### config.mk
export PLATFORM = asap7
export DESIGN_NAME = mole_scheduler
export DESIGN_NICKNAME = d
export VERILOG_FILES = /design/src/rtl/mole_scheduler.sv
export SDC_FILE = /design/constraint.sdc
export NUM_CORES = 1
export LEC_CHECK = 0
export ABC_AREA = 1
export BUFFER_PORTS_ARGS = -buffer_cell BUFx2_ASAP7_75t_R
export CORE_MARGIN = 1
export CORE_UTILIZATION = 53
export CORNER = TC
export DETAILED_ROUTE_END_ITERATION = 10
export GPL_TIMING_DRIVEN = 0
export PLACE_DENSITY = 0.78
export SLEW_MARGIN = 20
export SYNTH_ARGS = -nofsm -noshare
export SYNTH_HDL_FRONTEND = slang
export SYNTH_SLANG_ARGS = --single-unit
### constraint.sdc
# times in ps, capacitances in fF
create_clock -name clk -period 289 [get_ports clk]
set_clock_uncertainty 10 [all_clocks]
set_input_delay 57.8 -clock clk [delete_from_list [all_inputs] [get_ports clk]]
set_output_delay 57.8 -clock clk [all_outputs]
set_load 5 [all_outputs]
### src/rtl/mole_scheduler.sv
// Mole pop sequencer: LFSR-picked position, dwell/gap timing on 100 Hz ticks, hit/miss pulses, BCD score.
// Optional build macro WRONG_HIT_PENALTY_EN: a wrong button while a mole is up costs a point and pulses miss.
module mole_scheduler #(
  parameter int         DWELL_TICKS = 50,
  parameter int         GAP_TICKS   = 20,
  parameter logic [9:0] LFSR_SEED   = 10'h1A5
) (
  input  logic       clk,
  input  logic       rst_n,
  input  logic       tick,
  input  logic [1:0] game_state,
  input  logic [9:0] hamster_btn,
  output logic [9:0] mole_led,
  output logic       active,
  output logic       hit_pulse,
  output logic       miss_pulse,
  output logic [7:0] score_bcd
);

  localparam logic [1:0] GS_HOLD = 2'd0;
  localparam logic [1:0] GS_POP  = 2'd1;
  localparam logic [1:0] GS_HIT  = 2'd2;
  localparam int MAX_T = (DWELL_TICKS > GAP_TICKS) ? DWELL_TICKS : GAP_TICKS;
  localparam int CNT_W = $clog2(MAX_T + 1);

  typedef enum logic [1:0] {IDLE, GAP, UP} state_t;

  state_t           state;
  logic [CNT_W-1:0] cnt;
  logic [9:0]       lfsr;
  logic [3:0]       pos;
  logic [3:0]       cand, next_pos;
  logic             playing, btn_hit;

  assign playing = (game_state == GS_POP) || (game_state == GS_HIT);
  assign btn_hit = hamster_btn[pos];

  // Fold 10..15 onto 0..5, then step past a repeat of the last position.
  assign cand     = (lfsr[3:0] >= 4'd10) ? (lfsr[3:0] - 4'd10) : lfsr[3:0];
  assign next_pos = (cand != pos) ? cand : ((cand == 4'd9) ? 4'd0 : cand + 4'd1);

  function automatic logic [7:0] bcd_inc(input logic [7:0] s);
    if (s == 8'h99)          return s;
    else if (s[3:0] == 4'd9) return {s[7:4] + 4'd1, 4'd0};
    else                     return {s[7:4], s[3:0] + 4'd1};
  endfunction

  function automatic logic [7:0] bcd_dec(input logic [7:0] s);
    if (s == 8'h00)          return s;
    else if (s[3:0] == 4'd0) return {s[7:4] - 4'd1, 4'd9};
    else                     return {s[7:4], s[3:0] - 4'd1};
  endfunction

  always_ff @(posedge clk or negedge rst_n) begin
    if (!rst_n) begin
      state      <= IDLE;
      cnt        <= '0;
      lfsr       <= LFSR_SEED;
      pos        <= 4'd0;
      mole_led   <= 10'b0;
      active     <= 1'b0;
      hit_pulse  <= 1'b0;
      miss_pulse <= 1'b0;
      score_bcd  <= 8'h00;
    end else begin
      lfsr       <= {lfsr[8:0], lfsr[9] ^ lfsr[6]};
      hit_pulse  <= 1'b0;
      miss_pulse <= 1'b0;
      if (!playing) begin
        // A raised mole is dropped silently when play stops.
        state    <= IDLE;
        cnt      <= '0;
        mole_led <= 10'b0;
        active   <= 1'b0;
        if (game_state == GS_HOLD) score_bcd <= 8'h00;
      end else begin
        case (state)
          IDLE: begin
            state <= GAP;
            cnt   <= '0;
          end
          GAP: if (tick) begin
            if (cnt == CNT_W'(GAP_TICKS - 1)) begin
              state    <= UP;
              cnt      <= '0;
              pos      <= next_pos;
              mole_led <= 10'b1 << next_pos;
              active   <= 1'b1;
            end else begin
              cnt <= cnt + 1'b1;
            end
          end
          UP: begin
            if (btn_hit) begin
              hit_pulse <= 1'b1;
              score_bcd <= bcd_inc(score_bcd);
              state     <= GAP;
              cnt       <= '0;
              mole_led  <= 10'b0;
              active    <= 1'b0;
            end else begin
`ifdef WRONG_HIT_PENALTY_EN
              if (|hamster_btn) begin
                miss_pulse <= 1'b1;
                score_bcd  <= bcd_dec(score_bcd);
              end
`endif
              if (tick) begin
                if (cnt == CNT_W'(DWELL_TICKS - 1)) begin
                  miss_pulse <= 1'b1;
                  state      <= GAP;
                  cnt        <= '0;
                  mole_led   <= 10'b0;
                  active     <= 1'b0;
                end else begin
                  cnt <= cnt + 1'b1;
                end
              end
            end
          end
          default: state <= IDLE;
        endcase
      end
    end
  end

endmodule

==> results.sh <==
export IMPL_status="complete, but fails checks"
export IMPL_violations="setup timing"
export IMPL_postSynthCellCount=308
export IMPL_rsz0062_at_grt="yes"
export IMPL_grt_pass1_wl_mm=1.258
export IMPL_max_stage_delay_ps=72
export IMPL_critPathCaptureType="flop"
export IMPL_finalCriticalPeriod_ps=327.1
export IMPL_start_util_pct=54.73
export IMPL_routed_wl_um=726
export IMPL_cpMaxStageDelayCell="DFFASRHQNx1"
export IMPL_ctsHtreeMaxLevel=2
export IMPL_reg2reg_from="pos[0]$_DFFE_PN0P_"
export IMPL_coreArea_um2=76.52
export IMPL_setup_viol=30
export IMPL_slew_violations=0
export IMPL_gp_congestion=0.5249
export IMPL_cp_arrival_ps=357
export IMPL_post_route_cell_area_um2=53.06
export IMPL_syn_area_um2=41.87
export IMPL_cts_buffers=5
export IMPL_synthToLayoutAreaGrowth_pct=26.71
export IMPL_cts_hold_buf=0
export IMPL_die_h_um=10.89
export IMPL_vias_per_cell=5.904
export IMPL_ys_types=33
export IMPL_dr_wl_m4_um=56
export IMPL_cp_common_cell="OAI21x1"
export IMPL_fin_nets=440
export IMPL_synth_seq_cells=43
export IMPL_cts_root_buf="BUFx2"
export IMPL_clkTransAtPathRegs_ps=42
export IMPL_track_usage_pct=7.910
export IMPL_worstMarginPinSlew_ps=198.6
export IMPL_wl_per_cell_um=1.482
export IMPL_synth_comb_area_leader="simple AND/OR/NAND/NOR gates"
export IMPL_maxCapViolCount=0
export IMPL_cp_max_fo=5
export IMPL_cp_buffers_inverters=2
export IMPL_pin_count=36
export IMPL_yosysWarnings=1
export IMPL_placed_cell_area_um2=48.39
export IMPL_drc_errors=0
export IMPL_hold_viol=0
export IMPL_gr_total_overflow=0
export IMPL_synth_compound_area_share_pct=18.94
export IMPL_synthSimpleGateAreaFrac_pct=27.65
export IMPL_utilization_pct=69.34
export IMPL_dr_pass1_iters=4
export IMPL_synthFlopType="DFFASRHQNx1"
export IMPL_crit_type="reg -> reg"
export IMPL_numPortBuffers=35
export IMPL_cp_cell_sequence="BUFx6f > AND2x4 > AO21x1 > NAND2x1 > OAI21x1 > OAI21x1 > NAND2x2 > NAND2x2 > BUFx6f > OAI21x1 > OAI21x1"
export IMPL_wl_m3_um=389
export IMPL_fp_row_count=32
export IMPL_wl_m2_um=259
export IMPL_syn_area_per_cell_um2=0.1360
export IMPL_cts_tree="built"
export IMPL_clk_path_buf_depth=2
export IMPL_grt_max_degree=44
export IMPL_drtAntennaViolNets=0
export IMPL_worstSkewPairLatency_ps=58
export IMPL_slew_headroom_pct=37.93
export IMPL_setup_ws_ps=-38.06
export IMPL_drive_above_1_share_pct=32.63
export IMPL_cpLargestDelayFamily="compound AO/OA/AOI/OAI gates"
export IMPL_worst_endpoint_required_ps=319
export IMPL_fin_cells=490
export IMPL_dp_cells=449
export IMPL_grt_pass1_vias=2891
export IMPL_period_share_pct=113.2
export IMPL_synth_xor_area_share_pct=5.397
export IMPL_clkSinkCount=43
export IMPL_via_count=2893
export IMPL_die_x_um=10.89
export IMPL_drt_iter0_markers=54
export IMPL_hp_class="in -> async"
export IMPL_worstSetupStartpointType="flop"
export IMPL_cp_startpoint="pos[0]$_DFFE_PN0P_"
export IMPL_synthAdderAreaFrac_pct=0
export IMPL_leakage_nw=46.08
export IMPL_hpwl_um=513.7
export IMPL_synthArstFlopShare_pct=100.0
export IMPL_antenna_cells=0
export IMPL_ir_worst_vdd_mv=2.473
export IMPL_pwr_density_cell_nw_per_um2=7871
export IMPL_ys_seq_area_share_pct=38.93
export IMPL_dieArea_um2=118.5
export IMPL_timing_fmax_mhz=3058
==> what timing repair did <==
action / in CTS / in global routing
resized for setup: 12 / 4
pin swaps: 27 / 12
setup endpoints to repair: 31 / 32
setup buffers: 26 / 4
gates cloned: 3 / 0
==> synth_stat cells, types with 3 or more instances <==
library cell  instances  area share, %
INVx1                52            5.4
NAND3x1              12            4.6
INVx2                 4           0.56
AND4x1                3           0.73
AND3x1               11            2.3
OR3x1                 4           0.84
NOR2x1               28            5.8
DFFASRHQNx1          43             39
XOR2x2               12            4.6
BUFx6f                3            1.0
NAND2x1              29            6.1
AOI21x1               7            1.9
NOR2x2                5            1.7
AO21x1               12            2.5
AND2x2                7            1.5
NAND2x2               7            2.4
OAI21x1              43             12
OA21x2                5            1.2
BUFx2                 3           0.52
==> cell families (layout without fill, tap and decap cells) <==
logic type	Yosys count	count (layout)
and+or+nand+nor	111	111
AOI/OAI and AO/OA	71	71
buffers and inverters	68	144
DFF	43	43
xor gates and xnor gates	14	14
other	1	43
==> path summary, 6_finish.rpt <==
check / endpoint / slack, ps / cells after the start
setup / recovery: mole_led[8]$_DFFE_PN0P_ / -38 / 11
hold / removal: lfsr[9]$_DFF_PN0_ / 23 / 1
setup reg to reg: mole_led[8]$_DFFE_PN0P_ / -38 / 11
hold reg to reg: lfsr[8]$_DFF_PN1_ / 34 / 1
max in group asynchronous: lfsr[5]$_DFF_PN1_ / 161 / 1
min in group clk: lfsr[8]$_DFF_PN1_ / 34 / 1
==> stage by stage <==
step                      total power [mW]  TNS (ps)  worst slack [ps]  hold slack (ps)
after floorplan                     0.2654    -620.9            -31.28            21.13
after global placement              0.2916     -1212            -53.35            36.77
after detailed placement            0.2931     -1260            -54.76            37.00
after CTS                           0.4198    -891.1            -41.65            25.69
after global routing                0.4336     -1159            -50.92            25.20
final                               0.4176    -836.3            -38.06            22.57
==> flip-flops by register name, indices dropped and copies added (netlist names) <==
name,flops
miss_pulse,1
cnt,6
lfsr,10
hit_pulse,1
pos,4
state,2
active,1
score_bcd,8
mole_led,10
==> cells in the final DEF, fill, tap and decap left out, drive strengths merged, types with 5 or more instances in the layout <==
cell       count
XOR2          13
AOI21          7
NOR2          33
AND3          11
NAND3         12
TIEHI         43
DFFASRHQN     43
AO21          13
BUF           84
OA21           5
NAND2         36
OAI21         43
AND2           8
INV           59
==> worst register-to-register path, delay by kind of cell (launching register included) <==
family	cells	stage delay (ps)
buffers and inverters	2	53
AND/OR/NAND/NOR	4	81
AO/OA/AOI/OAI	5	94
flip-flops	1	72
==> per-layer routing <==
| metal | share of wire [%] | vias to the layer above | track usage, % |
|---|---|---|---|
| M6 | 0 | 0 | 0 |
| M7 | 0 | - | 0 |
| M3 | 54 | 152 | 17.36 |
| M4 | 7.7 | 28 | 1.872 |
| M5 | 2.9 | 0 | 2.049 |
| M1 | - | 1157 | - |
| M2 | 36 | 1556 | 16.97 |
==> layout make-up <==
type	count	area [um^2]
fillers	403	23.46
multi-input cells	196	22.12
flip-flops and latches	43	16.30
repair buffers	68	5.774
inverters	59	2.843
tie cells	43	1.881
well taps	64	1.866
plain buffers	9	1.210
clock buffers	7	0.7436
clock inverters	1	0.3208
==> report_power, final <==
group / internal [mW] / leakage, nW / switching [mW]
registers: 0.124 / 6.43 / 0.0104
clock network: 0.0463 / 1.03 / 0.0605
logic: 0.0682 / 38.6 / 0.108
total: 0.239 / 46.1 / 0.179
Note: power is estimated with default switching activity, not from simulation.
